This run uses the IHP SG13G2 PDK with a modified .lib file. The gates' delay, capacitance and power values were changed, so the results differ from those of the original IHP SG13G2. The other PDK files (.lef, .gds, wire RC) are unchanged.

`src/rtl/regression_controller.sv`:
```
// regression_controller: sequences the linear-regression coefficient datapath.
// Pass 1 accumulates raw x/y to form the means, pass 2 accumulates the
// products for Sxx/Sxy, then the result is held with done until restarted.
// Optional feature macro: REGRESSION_CTRL_ABORT_EN adds an abort input that
// returns any busy state to IDLE.
module regression_controller #(
   parameter int unsigned N      = 150,
   parameter int unsigned ADDR_W = 8
) (
   input  logic              clk,
   input  logic              rst,
   input  logic              start,
`ifdef REGRESSION_CTRL_ABORT_EN
   input  logic              abort,
`endif
   output logic [ADDR_W-1:0] addr,
   output logic              mean_en,
   output logic              rst_temps,
   output logic              rst_means,
   output logic              load_temps,
   output logic              load_mean_x,
   output logic              load_mean_y,
   output logic              select_150,
   output logic              select_y,
   output logic              busy,
   output logic              done
);

   typedef enum logic [2:0] {
      StIdle,
      StInit,
      StSum,
      StMeanX,
      StMeanY,
      StClr,
      StSsum,
      StDone
   } state_t;

   localparam logic [ADDR_W-1:0] LastIdx = ADDR_W'(N - 1);

   state_t            state_q, state_d;
   logic [ADDR_W-1:0] index_q, index_d;
   logic              in_busy;

   // IDLE and DONE are the only states where the host owns the datapath.
   assign in_busy = (state_q != StIdle) && (state_q != StDone);

   // State and sample-index registers.
   always_ff @(posedge clk or posedge rst) begin
      if (rst) begin
         state_q <= StIdle;
         index_q <= '0;
      end else begin
         state_q <= state_d;
         index_q <= index_d;
      end
   end

   // Next-state and index sequencing; start is only honoured when not busy.
   always_comb begin
      state_d = state_q;
      index_d = index_q;
      unique case (state_q)
         StIdle: begin
            if (start) begin
               state_d = StInit;
               index_d = '0;
            end
         end
         StInit: begin
            state_d = StSum;
            index_d = '0;
         end
         StSum: begin
            if (index_q == LastIdx) begin
               index_d = '0;
               state_d = StMeanX;
            end else begin
               index_d = index_q + 1'b1;
            end
         end
         StMeanX: state_d = StMeanY;
         StMeanY: state_d = StClr;
         StClr:   state_d = StSsum;
         StSsum: begin
            if (index_q == LastIdx) begin
               index_d = '0;
               state_d = StDone;
            end else begin
               index_d = index_q + 1'b1;
            end
         end
         StDone: begin
            if (start) begin
               state_d = StInit;
               index_d = '0;
            end
         end
         default: begin
            state_d = StIdle;
            index_d = '0;
         end
      endcase
`ifdef REGRESSION_CTRL_ABORT_EN
      // Abort overrides every normal transition while a regression runs.
      if (abort && in_busy) begin
         state_d = StIdle;
         index_d = '0;
      end
`endif
   end

   // Moore output decode from state plus index.
   always_comb begin
      addr        = index_q;
      mean_en     = 1'b0;
      rst_temps   = 1'b0;
      rst_means   = 1'b0;
      load_temps  = 1'b0;
      load_mean_x = 1'b0;
      load_mean_y = 1'b0;
      select_150  = 1'b0;
      select_y    = 1'b0;
      busy        = in_busy;
      done        = 1'b0;
      unique case (state_q)
         StIdle: ;
         StInit: begin
            rst_temps = 1'b1;
            rst_means = 1'b1;
         end
         StSum: begin
            mean_en    = 1'b1;
            load_temps = 1'b1;
         end
         StMeanX: begin
            select_150  = 1'b1;
            load_mean_x = 1'b1;
         end
         StMeanY: begin
            select_150  = 1'b1;
            select_y    = 1'b1;
            load_mean_y = 1'b1;
         end
         StClr: rst_temps = 1'b1;
         StSsum: load_temps = 1'b1;
         StDone: begin
            // Keep the dividend on the y accumulator so beta outputs stay stable.
            select_y = 1'b1;
            done     = 1'b1;
         end
         default: ;
      endcase
   end

endmodule

```
`config.mk`:
```
export PLATFORM = ihp-sg13g2
export DESIGN_NAME = regression_controller
export DESIGN_NICKNAME = d
export VERILOG_FILES = /design/src/rtl/regression_controller.sv
export SDC_FILE = /design/constraint.sdc
export NUM_CORES = 1
export LEC_CHECK = 0
export BUFFER_PORTS_ARGS = -buffer_cell sg13g2_buf_4
export CORE_AREA = 24 24 87 90
export DETAILED_ROUTE_END_ITERATION = 10
export DIE_AREA = 0 0 111 114
export GPL_TIMING_DRIVEN = 0
export LIB_FILES = /design/modified/sg13g2_stdcell_typ_1p20V_25C.lib
export PLACE_DENSITY = 0.6
export SLEW_MARGIN = 25
export SYNTH_ARGS = -nofsm -noshare
export SYNTH_HDL_FRONTEND = slang
export SYNTH_SLANG_ARGS = --single-unit
```
`constraint.sdc`:
```
create_clock -name clk -period 1.3 [get_ports clk]
set_clock_uncertainty 0.2 [all_clocks]
set_input_delay 0.39 -clock clk [delete_from_list [all_inputs] [get_ports clk]]
set_output_delay 0.39 -clock clk [all_outputs]
set_load 0.1 [all_outputs]
```
`ihp-sg13g2_excerpts/config.mk`:
```
# From ihp-sg13g2/config.mk (excerpt)
# A value set with ?= is a default, which the design's own settings replace.
export DONT_USE_CELLS += \
sg13g2_lgcp_1 \
sg13g2_sighold \
sg13g2_slgcp_1 \
sg13g2_dfrbp_2
export CORE_MARGIN ?= 17.5
export PLACE_DENSITY ?= 0.65
export MIN_ROUTING_LAYER    ?= Metal2
export MAX_ROUTING_LAYER    ?= Metal5
```
`ihp-sg13g2_excerpts/tech.lef`:
```
# From ihp-sg13g2/lef/sg13g2_tech.lef (excerpt)
LAYER Metal2
  TYPE ROUTING ;
  DIRECTION VERTICAL ;
  PITCH 0.48 ;
  WIDTH 0.20 ;
END Metal2
LAYER Metal3
  TYPE ROUTING ;
  DIRECTION HORIZONTAL ;
  PITCH 0.42 ;
  WIDTH 0.20 ;
END Metal3
LAYER Metal4
  TYPE ROUTING ;
  DIRECTION VERTICAL ;
  PITCH 0.48 ;
  WIDTH 0.20 ;
END Metal4
LAYER Metal5
  TYPE ROUTING ;
  DIRECTION HORIZONTAL ;
  PITCH 0.42 ;
  WIDTH 0.20 ;
END Metal5
# From ihp-sg13g2/lef/sg13g2_stdcell.lef (excerpt)
SITE CoreSite
  CLASS CORE ;
  SIZE 0.48 BY 3.78 ;
END CoreSite
```
`ihp-sg13g2_excerpts/setRC.tcl`:
```
# From ihp-sg13g2/setRC.tcl (excerpt)
# Resistance in kohm and capacitance in pF, per um of wire. Final timing uses extracted values instead.
set_layer_rc -layer Metal2 -resistance 2.53519E-03 -capacitance 1.69121E-04
set_layer_rc -layer Metal3 -resistance 1.54329E-03 -capacitance 1.82832E-04
set_layer_rc -layer Metal4 -resistance 6.31424E-04 -capacitance 1.66454E-04
set_layer_rc -layer Metal5 -resistance 6.84051E-04 -capacitance 8.57431E-05
set_wire_rc -signal -resistance 2.07259E-03 -capacitance 1.73072E-04
set_wire_rc -clock -resistance 2.48603E-03 -capacitance 1.44812E-04
```
`ihp-sg13g2_excerpts/modified/cells.lib`:
```
/* modified .lib: these are not the original PDK's values */
/* Excerpt of the modified library that the flow read. It holds, for a selection of cell families,
   the type with the most instances after synthesis (run 1). It also covers part of the worst setup
   path after layout (run 1). Delay tables are given for some arcs of that path, cut to the rows and
   columns near its slews and loads. Where several tables fit an arc's edges, the slowest sets its
   delay; tables that set no delay on this path are left out. The other tables are samples, cut to
   their first index points. Everything else is left out. */
/* /design/modified/sg13g2_stdcell_typ_1p20V_25C.lib (modified) */
library (sg13g2_stdcell_typ_1p20V_25C) {
  delay_model : table_lookup;
  capacitive_load_unit (1,pf);
  leakage_power_unit : "1pW";
  time_unit : "1ns";
  voltage_unit : "1V";
  nom_voltage : 1.2;
  power_lut_template (POWER_7x7ds1) {
    variable_1 : input_transition_time;
    variable_2 : total_output_net_capacitance;
  }
  lu_table_template (TIMING_DELAY_7x7ds1) {
    variable_1 : input_net_transition;
    variable_2 : total_output_net_capacitance;
  }
  power_lut_template (passive_POWER_7x1ds1) {
    variable_1 : input_transition_time;
  }
  cell (sg13g2_a21oi_1) {
    area : 9.072;
    cell_leakage_power : 96.1607;
    pin (Y) {
      direction : "output";
      function : "!((A1*A2)+B1)";
      max_capacitance : 0.3;
      internal_power () {
        related_pin : "B1";
        rise_power (POWER_7x7ds1) {
          index_1 ("0.0186, 0.0966");
          index_2 ("0.001, 0.0234");
          values ( \
            "0.00255754, 0.00306783", \
            "0.00248975, 0.00278401" \
          );
        }
      }
    }
    pin (A1) {
      direction : "input";
      capacitance : 0.00397837;
      rise_capacitance : 0.00394141;
      fall_capacitance : 0.00401533;
    }
    pin (A2) {
      direction : "input";
      capacitance : 0.00402533;
      rise_capacitance : 0.00408648;
      fall_capacitance : 0.00396417;
    }
    pin (B1) {
      direction : "input";
      capacitance : 0.00379934;
      rise_capacitance : 0.00389242;
      fall_capacitance : 0.00370628;
    }
  }
  cell (sg13g2_a21oi_2) {
    area : 14.5152;
    pin (Y) {
      direction : "output";
      function : "!((A1*A2)+B1)";
      max_capacitance : 0.6;
      timing () {
        related_pin : "B1";
        timing_sense : negative_unate;
        timing_type : combinational;
        when : "(A1 * !A2)";
        cell_fall (TIMING_DELAY_7x7ds1) {
          index_1 ("0.0966, 0.174");
          index_2 ("0.001, 0.0468");
          values ( \
            "0.0331484, 0.10079", \
            "0.0418269, 0.129681" \
          );
        }
      }
    }
    pin (A1) {
      direction : "input";
      capacitance : 0.00767321;
      rise_capacitance : 0.00760071;
      fall_capacitance : 0.00774571;
    }
    pin (A2) {
      direction : "input";
      capacitance : 0.00802597;
      rise_capacitance : 0.0081462;
      fall_capacitance : 0.00790574;
    }
    pin (B1) {
      direction : "input";
      capacitance : 0.00744495;
      rise_capacitance : 0.00763178;
      fall_capacitance : 0.0072581;
    }
  }
  cell (sg13g2_and2_1) {
    area : 9.072;
    cell_leakage_power : 158.251;
    pin (X) {
      direction : "output";
      function : "(A*B)";
      max_capacitance : 0.3;
      timing () {
        related_pin : "A";
        timing_sense : positive_unate;
        timing_type : combinational;
        cell_rise (TIMING_DELAY_7x7ds1) {
          index_1 ("0.0186, 0.0966");
          index_2 ("0.001, 0.0234, 0.039");
          values ( \
            "0.0583418, 0.118872, 0.157331", \
            "0.0866687, 0.148056, 0.186447" \
          );
        }
      }
    }
    pin (A) {
      direction : "input";
      capacitance : 0.00264426;
      rise_capacitance : 0.00264614;
      fall_capacitance : 0.00264237;
    }
    pin (B) {
      direction : "input";
      capacitance : 0.00263756;
      rise_capacitance : 0.00269308;
      fall_capacitance : 0.00258205;
    }
  }
  cell (sg13g2_buf_8) {
    area : 23.5872;
    cell_leakage_power : 1011.33;
    pin (X) {
      direction : "output";
      function : "A";
      max_capacitance : 2.4;
      timing () {
        related_pin : "A";
        timing_sense : positive_unate;
        timing_type : combinational;
        cell_rise (TIMING_DELAY_7x7ds1) {
          index_1 ("0.0186, 0.0966, 0.174");
          index_2 ("0.001, 0.1872");
          values ( \
            "0.0486072, 0.111979", \
            "0.0815003, 0.145895", \
            "0.1029, 0.169003" \
          );
        }
      }
    }
    pin (A) {
      direction : "input";
      capacitance : 0.00813749;
      rise_capacitance : 0.00827341;
      fall_capacitance : 0.00800158;
    }
  }
  cell (sg13g2_dfrbpq_1) {
    area : 48.9888;
    cell_leakage_power : 668.776;
    pin (Q) {
      direction : "output";
      function : "IQ";
      max_capacitance : 0.3;
      timing () {
        related_pin : "CLK";
        timing_sense : non_unate;
        timing_type : rising_edge;
        cell_rise (TIMING_DELAY_7x7ds1) {
          index_1 ("0.0186, 0.0966");
          index_2 ("0.001, 0.0234");
          values ( \
            "0.204769, 0.290238", \
            "0.253987, 0.34021" \
          );
        }
      }
    }
    pin (CLK) {
      direction : "input";
      capacitance : 0.00279738;
      rise_capacitance : 0.00299904;
      fall_capacitance : 0.0025621;
      internal_power () {
        rise_power (passive_POWER_7x1ds1) {
          index_1 ("0.0186, 0.0966");
          values ( \
            "0.0201052, 0.0194021" \
          );
        }
      }
    }
    pin (D) {
      direction : "input";
      capacitance : 0.00143382;
      rise_capacitance : 0.00142363;
      fall_capacitance : 0.00144402;
    }
    pin (RESET_B) {
      direction : "input";
      capacitance : 0.00513753;
      rise_capacitance : 0.00514756;
      fall_capacitance : 0.00512916;
    }
    ff (IQ,IQN) {
      clear : "RESET_B'";
      clocked_on : "CLK";
      next_state : "D";
    }
  }
  cell (sg13g2_inv_1) {
    area : 5.4432;
    cell_leakage_power : 116.556;
    pin (Y) {
      direction : "output";
      function : "!(A)";
      max_capacitance : 0.3;
      timing () {
        related_pin : "A";
        timing_sense : negative_unate;
        timing_type : combinational;
        cell_rise (TIMING_DELAY_7x7ds1) {
          index_1 ("0.0186, 0.0966, 0.174");
          index_2 ("0.001, 0.0234, 0.039");
          values ( \
            "0.0271454, 0.112064, 0.169141", \
            "0.0525801, 0.16814, 0.227491", \
            "0.0652863, 0.21256, 0.278833" \
          );
        }
      }
    }
    pin (A) {
      direction : "input";
      capacitance : 0.00301082;
      rise_capacitance : 0.00306516;
      fall_capacitance : 0.0029565;
    }
  }
  cell (sg13g2_nand2_1) {
    area : 7.2576;
    cell_leakage_power : 78.8082;
    pin (Y) {
      direction : "output";
      function : "!(A*B)";
      max_capacitance : 0.3;
    }
    pin (A) {
      direction : "input";
      capacitance : 0.00363627;
      rise_capacitance : 0.00368883;
      fall_capacitance : 0.00358372;
    }
    pin (B) {
      direction : "input";
      capacitance : 0.00375243;
      rise_capacitance : 0.003901;
      fall_capacitance : 0.00360385;
    }
  }
  cell (sg13g2_nand2_2) {
    area : 10.8864;
    pin (Y) {
      direction : "output";
      function : "!(A*B)";
      max_capacitance : 0.6;
      timing () {
        related_pin : "B";
        timing_sense : negative_unate;
        timing_type : combinational;
        cell_fall (TIMING_DELAY_7x7ds1) {
          index_1 ("0.0186, 0.0966");
          index_2 ("0.001, 0.0468");
          values ( \
            "0.0275026, 0.109212", \
            "0.0470315, 0.139525" \
          );
        }
      }
    }
    pin (A) {
      direction : "input";
      capacitance : 0.00704544;
      rise_capacitance : 0.00716212;
      fall_capacitance : 0.00692878;
    }
    pin (B) {
      direction : "input";
      capacitance : 0.00719854;
      rise_capacitance : 0.00749991;
      fall_capacitance : 0.00689718;
    }
  }
  cell (sg13g2_nor2_1) {
    area : 7.2576;
    cell_leakage_power : 133.507;
    pin (Y) {
      direction : "output";
      function : "!(A+B)";
      max_capacitance : 0.3;
    }
    pin (A) {
      direction : "input";
      capacitance : 0.00352719;
      rise_capacitance : 0.00349413;
      fall_capacitance : 0.00356025;
    }
    pin (B) {
      direction : "input";
      capacitance : 0.00338611;
      rise_capacitance : 0.00347161;
      fall_capacitance : 0.00330059;
    }
  }
  cell (sg13g2_nor2_2) {
    area : 10.8864;
    pin (Y) {
      direction : "output";
      function : "!(A+B)";
      max_capacitance : 0.3;
      timing () {
        related_pin : "A";
        timing_sense : negative_unate;
        timing_type : combinational;
        cell_rise (TIMING_DELAY_7x7ds1) {
          index_1 ("0.0186, 0.0966, 0.174");
          index_2 ("0.001, 0.0234");
          values ( \
            "0.0504251, 0.13594", \
            "0.080292, 0.175229", \
            "0.0954757, 0.205734" \
          );
        }
      }
    }
    pin (A) {
      direction : "input";
      capacitance : 0.00673185;
      rise_capacitance : 0.00667882;
      fall_capacitance : 0.00678489;
    }
    pin (B) {
      direction : "input";
      capacitance : 0.00650101;
      rise_capacitance : 0.0066713;
      fall_capacitance : 0.00633071;
    }
  }
  cell (sg13g2_o21ai_1) {
    area : 9.072;
    cell_leakage_power : 173.497;
    pin (Y) {
      direction : "output";
      function : "!((A1+A2)*B1)";
      max_capacitance : 0.3;
      timing () {
        related_pin : "A1";
        timing_sense : negative_unate;
        timing_type : combinational;
        cell_rise (TIMING_DELAY_7x7ds1) {
          index_1 ("0.0186, 0.0966");
          index_2 ("0.001, 0.0234");
          values ( \
            "0.0621626, 0.207973", \
            "0.0886739, 0.23811" \
          );
        }
      }
      internal_power () {
        related_pin : "B1";
        rise_power (POWER_7x7ds1) {
          index_1 ("0.0186, 0.0966");
          index_2 ("0.001, 0.0234");
          values ( \
            "0.00271004, 0.00353186", \
            "0.00246462, 0.00315416" \
          );
        }
      }
    }
    pin (A1) {
      direction : "input";
      capacitance : 0.00330412;
      rise_capacitance : 0.0033949;
      fall_capacitance : 0.00321334;
    }
    pin (A2) {
      direction : "input";
      capacitance : 0.00327379;
      rise_capacitance : 0.00345699;
      fall_capacitance : 0.00309059;
    }
    pin (B1) {
      direction : "input";
      capacitance : 0.00314544;
      rise_capacitance : 0.00323363;
      fall_capacitance : 0.00305725;
    }
  }
  cell (sg13g2_or2_1) {
    area : 9.072;
    cell_leakage_power : 121.789;
    pin (X) {
      direction : "output";
      function : "(A+B)";
      max_capacitance : 0.3;
      timing () {
        related_pin : "A";
        timing_sense : positive_unate;
        timing_type : combinational;
        cell_rise (TIMING_DELAY_7x7ds1) {
          index_1 ("0.0186, 0.0966, 0.174");
          index_2 ("0.001, 0.0234");
          values ( \
            "0.045657, 0.0990962", \
            "0.0757596, 0.129623", \
            "0.0951726, 0.14974" \
          );
        }
      }
    }
    pin (A) {
      direction : "input";
      capacitance : 0.00291312;
      rise_capacitance : 0.00290197;
      fall_capacitance : 0.00292426;
    }
    pin (B) {
      direction : "input";
      capacitance : 0.0027106;
      rise_capacitance : 0.00277177;
      fall_capacitance : 0.00264942;
    }
  }
}
```
(results with the modified .lib)
# [Cells and area after synthesis (run 1), for the excerpt's cell types]
[synth_cell_usage] lib_cell="o21ai_1" count=15 total_area_um2=136.1
[synth_cell_usage] lib_cell="dfrbpq_1" count=11 total_area_um2=538.9
[synth_cell_usage] lib_cell="a21oi_1" count=9 total_area_um2=81.6
[synth_cell_usage] lib_cell="nand2_1" count=6 total_area_um2=43.5
[synth_cell_usage] lib_cell="nor2_1" count=6 total_area_um2=43.5
[synth_cell_usage] lib_cell="and2_1" count=5 total_area_um2=45.4
[synth_cell_usage] lib_cell="inv_1" count=5 total_area_um2=27.2
[synth_cell_usage] lib_cell="buf_8" count=3 total_area_um2=70.8
[synth_cell_usage] lib_cell="or2_1" count=3 total_area_um2=27.2
[synth_cell_usage] lib_cell="a21oi_2" count=1 total_area_um2=14.5
[synth_cell_usage] lib_cell="nand2_2" count=1 total_area_um2=10.9
[synth_cell_usage] lib_cell="nor2_2" count=1 total_area_um2=10.9
[synth_cell_usage] lib_cell="types not in the excerpt (17)" count=39 total_area_um2=455.4
[synth_cell_usage] lib_cell="total" count=105 total_area_um2=1505.9

# [Slew, load and delay along the final worst setup path (run 1)]
# With extracted wires. A load is pins plus wire; the timer also models wire resistance, so a delay can differ from the table's value at that load.
[layout_launch] path_kind="register to output" launch_clock_arrival_ns=0.1427
[layout_arcs] lib_cell="dfrbpq_1" pins="CLK->Q" edges="rise->rise" wire_delay_in_ns=0.0000 input_transition_ns=0.0634 fanout=1 load_pF=0.0086 arc_delay_ns=0.2620 out_arrival_ns=0.4047
[layout_arcs] lib_cell="buf_8" pins="A->X" edges="rise->rise" wire_delay_in_ns=0.0000 input_transition_ns=0.0584 fanout=2 load_pF=0.0457 arc_delay_ns=0.0805 out_arrival_ns=0.4853
[layout_arcs] lib_cell="buf_16" pins="A->X" edges="rise->rise" wire_delay_in_ns=0.0003 input_transition_ns=0.0315 fanout=6 load_pF=0.0298 arc_delay_ns=0.0590 out_arrival_ns=0.5447
[layout_arcs] lib_cell="nand2_2" pins="B->Y" edges="rise->fall" wire_delay_in_ns=0.0005 input_transition_ns=0.0189 fanout=4 load_pF=0.0174 arc_delay_ns=0.0568 out_arrival_ns=0.6020
[layout_arcs] lib_cell="buf_2" pins="A->X" edges="fall->fall" wire_delay_in_ns=0.0002 input_transition_ns=0.0499 fanout=1 load_pF=0.0089 arc_delay_ns=0.0751 out_arrival_ns=0.6773
[layout_arcs] lib_cell="nor2_2" pins="A->Y" edges="fall->rise" wire_delay_in_ns=0.0001 input_transition_ns=0.0238 fanout=2 load_pF=0.0204 arc_delay_ns=0.1267 out_arrival_ns=0.8041
[layout_arcs] lib_cell="a21oi_2" pins="B1->Y" edges="rise->fall" wire_delay_in_ns=0.0002 input_transition_ns=0.1272 fanout=1 load_pF=0.0103 arc_delay_ns=0.0519 out_arrival_ns=0.8563
[layout_arcs] lib_cell="buf_8" pins="A->X" edges="fall->fall" wire_delay_in_ns=0.0001 input_transition_ns=0.0556 fanout=1 load_pF=0.1040 arc_delay_ns=0.1007 out_arrival_ns=0.9571
[layout_path_end] arrival_time_ns=0.9589 required_time_ns=0.7100 setup_slack_ns=-0.2489

(results with the modified .lib)
==> results of run 1 <==
flip-flops by register name, indices dropped and copies added (netlist names):
signal / cells
state_q: 3
addr: 8
where the power goes:
group          total, mW  switching [mW]  internal (mW)
Sequential          1.14          0.0522           1.08
Clock              0.161          0.0762         0.0844
Combinational       3.62            1.44           2.17
Total               4.91            1.57           3.34
synth_stat cells, types with 2 or more instances:
library cell / n / area share (%)
a21o_1: 5 / 4.2
a21oi_1: 9 / 5.4
a221oi_1: 2 / 1.9
and2_1: 5 / 3.0
buf_2: 2 / 1.2
buf_8: 3 / 4.7
dfrbpq_1: 11 / 36
inv_1: 5 / 1.8
inv_2: 2 / 0.96
nand2_1: 6 / 2.9
nand3_1: 5 / 3.0
nand4_1: 5 / 3.6
nor2_1: 6 / 2.9
nor2b_1: 4 / 2.4
nor3_1: 4 / 2.4
nor4_1: 2 / 1.4
o21ai_1: 15 / 9.0
or2_1: 3 / 1.8
stage by stage:
step           cell area (um2)  TNS, ns  std cells  util [%]  power [mW]
6_report                  2700    -2.25        176      71.0        4.91
5_1_grt                   2700    -3.32        176      71.0        5.08
4_1_cts                   2530    -1.84        169      66.4        4.52
3_5_place_dp              1930    -3.37        131      50.8        3.26
3_3_place_gp              1890   -0.553        125      49.6        3.20
2_1_floorplan             1600    -3.33        105         -        2.70
cells by family (layout without fill, tap and decap cells):
group / Yosys count / after routing / synth area share [%]
AOI/OAI and AO/OA: 33 / 33 / 22.3
buffers and inverters: 15 / 86 / 13.4
DFF: 11 / 11 / 35.8
and+or+nand+nor: 46 / 46 / 28.6
layer usage:
layer / wire length, um / vias up / part of all wire, % / track usage, %
Metal1: - / 523 / - / -
Metal2: 2360 / 474 / 54 / 13.0
Metal5: 0 / - / 0 / 0
Metal4: 97 / 0 / 2.2 / 0
Metal3: 1880 / 27 / 43 / 7.16
what timing repair did:
item	in CTS	in global routing
resized for setup	34	16
pin swaps	13	10
setup buffers	38	12
cloned	0	0
endpoints found under the setup margin	18	18
worst max-delay path: stages, from the launching register on:
cell and delay, ns:
dfrbpq_1 0.26, buf_8 0.08, buf_16 0.06, nand2_2 0.06
buf_2 0.08, nor2_2 0.13, a21oi_2 0.05, buf_8 0.10
worst paths after layout:
check / depth (start not counted) / slack (ns) / endpoint
min: 2 / 0.24 / addr[4]$_DFFE_PP0P_
max: 7 / -0.25 / busy
max in group asynchronous: 3 / 0.22 / addr[0]$_DFFE_PP0P_
min reg2reg: 2 / 0.24 / addr[4]$_DFFE_PP0P_
min in group asynchronous: 2 / 0.38 / addr[7]$_DFFE_PP0P_
max reg2reg: 13 / -0.17 / addr[4]$_DFFE_PP0P_
layout make-up:
class	count	area (um2)	share of cell area, %
Sequential cell	11	557	20.6
Timing Repair Buffer	69	1100	40.7
Buffer	5	103	3.83
Inverter	8	74.4	2.76
Multi-Input combinational cell	79	833	30.8
Clock buffer	3	27.2	1.01
Clock inverter	1	5.44	0.202
==> impl_metrics.ini, run 1 <==
[sta]
tightest_slew_ns = 0.229
finalWorstSetupSlack_ns = -0.249
slew_headroom_pct = 90.9
drv_fanout = 0
fin_crit_sh_pct = 119
clock.fmax_mhz = 646
hold_violations = 0
setup_viol = 13
drv_slew = 0
rsz0062_at_grt = yes
hold_ws_ns = 0.240
min_period_ns = 1.55

[worst_hold_path]
min-delay-start = addr[4]$_DFFE_PP0P_
holdCritPathClass = reg -> reg

[floorplanning]
dieArea_um2 = 12700
die_y_um = 114
core_um2 = 3800
start_util_pct = 39.6
num_rows = 16
fp.dieW_um = 111
taps = 0
io_pins = 21

[drt]
wl_per_cell_um = 24.6
drt_iter0_markers = 51
wl_mm = 4.34
drt_first_pass_iters = 4
drt.antenna.violating_nets = 0
vias = 1024
via_per_inst = 5.82
drc = 0

[outcome]
violations = negative setup slack
outcome = complete, but fails checks

[cells_and_area]
mostFrequentLayoutCell = buf_1
synthToLayoutAreaGrowth_pct = 79.3
drive_above_1_share_pct = 47.2
final_nets = 180
layout_common_cells = buf_1, buf_8, buf_2
diodes = 0
num-fill-cells = 185

[logic_synthesis]
synth_seq_cells = 11
syn_avg_cell_area_um2 = 14.3
ys_warn_count = 1
synth_fp_nets = 108
synth-main-ff-cell = dfrbpq_1
synth_cells = 105
syn-cell-area_um2 = 1510
ys_seq_area_share_pct = 35.8
yosys.cell_types.count = 29

[placement]
place_ws_ns = -0.310
gp_congestion = 0.497
io_buffers = 20
dpl.hpwl_mm = 2.77

[global_routing]
overflow = 0
grt_start_max_net_pins = 9
antenna_found_initial = 0
grt_pass1_vias = 1012
grt_use_total_pct = 4.84
grt_pass1_wl_mm = 6.85

[worst_setup_path]
arrival_ns = 0.96
r2r-start = state_q[0]$_DFFE_PP0P_
endpoint_kind = output pin
critical_path.max_fanout = 6
critPathRequiredTime_ns = 0.71
setup.worst_path.start = state_q[0]$_DFFE_PP0P_
startpoint_type = flop
path_class = reg -> out

[pwr]
p_leak_nw = 113
peakVddDrop_uv = 16200
p_per_area_nw_per_um2 = 1820

[cts]
clkTransAtPathRegs_ns = 0.06
h-tree-depth = 1
ctsHoldBuffers = 0
cts_tree = built
numCtsBuffers = 3
cts.sinks = 11
clock_latency_ns = 0.14
max-clock-path-buffers = 2
clockRootBuffer = buf_2

[job]
maxCapViolations = 0
(Power assumes the default switching activity.)
==> run 2, diff against run 1 <==
--- a/config.mk
+++ b/config.mk
@@ -6,12 +6,13 @@
 export NUM_CORES = 1
 export LEC_CHECK = 0
 export BUFFER_PORTS_ARGS = -buffer_cell sg13g2_buf_4
-export CORE_AREA = 24 24 87 90
+export CORE_AREA = 25 25 88 91
 export DETAILED_ROUTE_END_ITERATION = 10
-export DIE_AREA = 0 0 111 114
+export DIE_AREA = 0 0 113 116
 export GPL_TIMING_DRIVEN = 0
 export LIB_FILES = /design/modified/sg13g2_stdcell_typ_1p20V_25C.lib
 export PLACE_DENSITY = 0.6
+export RECOVER_POWER = 50
 export SLEW_MARGIN = 25
 export SYNTH_ARGS = -nofsm -noshare
 export SYNTH_HDL_FRONTEND = slang
(results with the modified .lib)
==> impl_metrics.ini, run 2 (same netlist as run 1, synthesis figures left out) <==
[global_routing]
grt_pass1_vias = 1005
grt_start_max_net_pins = 9
grt_use_total_pct = 4.44
overflow = 0
grt_pass1_wl_mm = 6.57
antenna_found_initial = 0

[worst_setup_path]
endpoint_kind = output pin
reg2reg_depth = 13
startpoint_type = flop
arrival_ns = 0.92
critical_path.max_fanout = 8
critPathRequiredTime_ns = 0.71
path_class = reg -> out

[drt]
wl_metal2_mm = 2.23
metal3_length_mm = 1.87
drt.antenna.violating_nets = 0
drt_first_pass_iters = 4
drc = 0
metal4RoutedLength_um = 186
vias = 1043
wl_per_cell_um = 24.8
drt_iter0_markers = 69
via_per_inst = 6.03
wl_mm = 4.29
top_layer_used = Metal4

[floorplanning]
die_y_um = 116
num_rows = 17
start_util_pct = 37.6
core_um2 = 4010
fp.dieW_um = 113
dieArea_um2 = 13100
io_pins = 21
taps = 0

[cts]
cts_tree = built
cts.sinks = 11
h-tree-depth = 1
ctsHoldBuffers = 0
clkTransAtPathRegs_ns = 0.06
max-clock-path-buffers = 2
clockRootBuffer = buf_2
clock_latency_ns = 0.14
numCtsBuffers = 3

[cells_and_area]
synthToLayoutAreaGrowth_pct = 72.2
final_nets = 177
multi_input_area_um2 = 853
seqCellArea_um2 = 557
mostFrequentLayoutCell = buf_1
num-fill-cells = 197
final_cell_area_um2 = 2590
layout_common_cells = buf_1, buf_8, o21ai_1
largest_reg_flops = 8
diodes = 0
drive_above_1_share_pct = 44.5

[placement]
place_ws_ns = -0.305
io_buffers = 20
gp_congestion = 0.494
placed_area_um2 = 1930
dpl.hpwl_mm = 2.75

[outcome]
outcome = complete, but fails checks
violations = negative setup slack

[pwr]
peakVddDrop_uv = 12500
p_leak_nw = 126
p_per_area_nw_per_um2 = 1770
totalPowerFinal_mw = 4.60

[worst_hold_path]
holdCritPathClass = reg -> reg
hold_depth = 2

[sta]
min_period_ns = 1.51
finalWorstSetupSlack_ns = -0.209
slew_headroom_pct = 91.4
rsz0062_at_grt = yes
setup_viol = 11
hold_violations = 0
clock.fmax_mhz = 663
hold_ws_ns = 0.232
drv_slew = 0
tightest_slew_ns = 0.217
fin_crit_sh_pct = 116
drv_fanout = 0

[job]
maxCapViolations = 0
==> run 2: repair_timing <==
action                                  CTS  global route
pin swaps                                14            13
setup buffers                            31            12
resized for setup                        31            18
endpoints found under the setup margin   18            19
gates cloned                              0             0
==> run 2: area by class of cell <==
cell class / instances / area share [%]
Buffer: 5 / 3.92
Inverter: 8 / 2.87
Clock buffer: 3 / 1.05
Multi-Input combinational cell: 79 / 32.9
Timing Repair Buffer: 66 / 37.6
Sequential cell: 11 / 21.5
Clock inverter: 1 / 0.210
==> run 2: routing by layer <==
layer	track usage, %	vias to the layer above
Metal5	0	-
Metal3	6.72	33
Metal4	0.176	0
Metal1	-	516
Metal2	11.3	494
==> run 2: final timing paths <==
| kind | startpoint | end | slack (ns) |
|---|---|---|---|
| hold / removal | addr[2]$_DFFE_PP0P_ | addr[2]$_DFFE_PP0P_ | 0.23 |
| setup / recovery | state_q[1]$_DFFE_PP0P_ | busy | -0.21 |
| setup reg to reg | state_q[1]$_DFFE_PP0P_ | addr[4]$_DFFE_PP0P_ | -0.20 |
| max in group asynchronous | rst | addr[1]$_DFFE_PP0P_ | 0.08 |
| hold reg to reg | addr[2]$_DFFE_PP0P_ | addr[2]$_DFFE_PP0P_ | 0.23 |
| min in group asynchronous | rst | addr[7]$_DFFE_PP0P_ | 0.54 |
==> run 2: worst max-delay path, stage by stage, from the launching register on <==
cell and delay, ns:
dfrbpq_2 0.28, buf_8 0.08, buf_16 0.06, nand2_2 0.07, nor2_2 0.13, a21oi_2 0.05
buf_8 0.10
==> run 2: power breakdown <==
group          total (mW)  internal [mW]  switching (mW)
Combinational        3.30           1.90            1.40
Clock               0.155         0.0841          0.0709
Sequential           1.15           1.09          0.0592
==> run 2: through the flow <==
| step | cells | util, % | TNS, ns |
|---|---|---|---|
| after floorplan | 105 | - | -3.33 |
| after global placement | 125 | 47.1 | -0.533 |
| after detailed placement | 131 | 48.1 | -3.31 |
| after CTS | 163 | 59.1 | -2.00 |
| after global routing | 173 | 64.7 | -3.07 |
| final | 173 | 64.7 | -2.02 |
==> run 3, diff against run 2 <==
--- a/config.mk
+++ b/config.mk
@@ -11,7 +11,7 @@
 export DIE_AREA = 0 0 113 116
 export GPL_TIMING_DRIVEN = 0
 export LIB_FILES = /design/modified/sg13g2_stdcell_typ_1p20V_25C.lib
-export PLACE_DENSITY = 0.6
+export PLACE_DENSITY_LB_ADDON = 0.2
 export RECOVER_POWER = 50
 export SLEW_MARGIN = 25
 export SYNTH_ARGS = -nofsm -noshare
(results with the modified .lib)
==> impl_metrics.ini, run 3 (same netlist as run 1, synthesis figures left out) <==
[cells_and_area]
num-fill-cells = 195
mostFrequentLayoutCell = buf_1
utilization_pct = 66.0
final_nets = 178
layout_common_cells = buf_1, o21ai_1, buf_4
diodes = 0
final_cells = 174
largest_reg_flops = 8
final_cell_area_um2 = 2650
synthToLayoutAreaGrowth_pct = 75.8
drive_above_1_share_pct = 46.6

[worst_setup_path]
critical_path.max_fanout = 8
path_buf_inv = 4
endpoint_kind = output pin
path_class = reg -> out
cpMaxStageDelayCell = dfrbpq_2
cp_cell_sequence = buf_8 -> buf_16 -> nand2_2 -> buf_2 -> nor2_2 -> a21oi_2 -> buf_8
arrival_ns = 0.95
startpoint_type = flop
crit_family = buffers and inverters
cpMostUsedCell = buf_8
r2r_setup_slack_ns = -0.22
critPathRequiredTime_ns = 0.71
max_stage_delay_ns = 0.27

[global_routing]
grt_start_max_net_pins = 9
grt_pass1_vias = 1041
antenna_found_initial = 0
grt_pass1_wl_mm = 7.06
grt_use_total_pct = 4.96
overflow = 0

[sta]
finalWorstSetupSlack_ns = -0.242
hold_violations = 0
drv_slew = 0
rsz0062_at_grt = yes
min_period_ns = 1.54
drv_fanout = 0
finalSetupTns_ns = -2.25
slew_headroom_pct = 91.7
clock.fmax_mhz = 648
fin_crit_sh_pct = 119
setup_viol = 12
tightest_slew_ns = 0.209

[placement]
gp_congestion = 0.490
placed_area_um2 = 1930
dp_cells = 131
dpl.hpwl_mm = 2.70
io_buffers = 20

[pwr]
p_seq_share_pct = 24.3
p_leak_nw = 126
p_per_area_nw_per_um2 = 1780
peakVddDrop_uv = 14600
switchingPower_mw = 1.55
p_comb_share_pct = 72.4
p_clk_share_pct = 3.4
switching_share_pct = 32.9
internal_power_mw = 3.16

[drt]
drc = 0
drt_first_pass_iters = 4
wl_per_cell_um = 25.1
via_per_inst = 6.32
vias = 1099
drt.antenna.violating_nets = 0
drt_iter0_markers = 109
wl_mm = 4.37

[cts]
ctsHoldBuffers = 0
max-clock-path-buffers = 2
clock_latency_ns = 0.15
clockRootBuffer = buf_2
cts.sinks = 11
cts_tree = built
h-tree-depth = 1
numCtsBuffers = 3
clkTransAtPathRegs_ns = 0.06

[floorplanning]
core_um2 = 4010
die_y_um = 116
num_rows = 17
start_util_pct = 37.6
taps = 0
fp.dieW_um = 113
io_pins = 21
dieArea_um2 = 13100

[outcome]
outcome = complete, but fails checks
violations = negative setup slack

[job]
maxCapViolations = 0

[worst_hold_path]
holdCritPathClass = reg -> reg
==> run 3: per-layer routing <==
layer / routed length, um / GRT usage [%] / vias up
Metal3: 1730 / 6.55 / 77
Metal5: 0 / 0 / -
Metal2: 2240 / 14.1 / 500
Metal1: - / - / 522
Metal4: 401 / 0 / 0
==> run 3: power by group through the flow <==
stage / Clock [mW] / Combinational, mW / Sequential [mW]
6_report: 0.158 / 3.41 / 1.14
5_1_grt: 0.177 / 3.56 / 1.15
4_1_cts: 0.161 / 3.25 / 1.14
3_5_place_dp: 0 / 2.09 / 1.16
3_3_place_gp: 0 / 2.03 / 1.16
2_1_floorplan: 0 / 1.41 / 1.29
==> run 3: path summary, 6_finish.rpt <==
path,from,to,depth (start not counted)
max,state_q[1]$_DFFE_PP0P_,busy,7
min,addr[2]$_DFFE_PP0P_,addr[2]$_DFFE_PP0P_,2
min in group asynchronous,rst,addr[6]$_DFFE_PP0P_,2
max reg2reg,state_q[1]$_DFFE_PP0P_,state_q[1]$_DFFE_PP0P_,15
max in group asynchronous,rst,addr[0]$_DFFE_PP0P_,3
min reg2reg,addr[2]$_DFFE_PP0P_,addr[2]$_DFFE_PP0P_,2
==> run 3: area by class of cell <==
type | count | area (um2) | area share [%]
plain buffers | 5 | 103 | 3.91
multi-input cells | 79 | 853 | 32.2
inverters | 8 | 74.4 | 2.81
flip-flops and latches | 11 | 559 | 21.1
clock buffers | 3 | 27.2 | 1.03
repair buffers | 67 | 1030 | 38.7
clock inverters | 1 | 5.44 | 0.206
==> run 3: through the flow <==
stage,total power [mW],hold slack [ns],setup WS [ns]
after floorplan,2.70,0.204,-0.629
after global placement,3.19,0.198,-0.138
after detailed placement,3.25,0.210,-0.329
after CTS,4.55,0.231,-0.214
after global routing,4.89,0.256,-0.325
final,4.72,0.234,-0.242
==> run 3: worst min-delay path, stage by stage (launching register included) <==
cell      delay, ns
dfrbpq_2       0.30
nand3_1        0.06
a21oi_2        0.04
==> run 3: what timing repair did <==
| action | in CTS | in global routing |
|---|---|---|
| pin swaps | 12 | 9 |
| cloned | 0 | 0 |
| setup buffers | 50 | 10 |
| resized for setup | 40 | 16 |
| endpoints found under the setup margin | 18 | 19 |
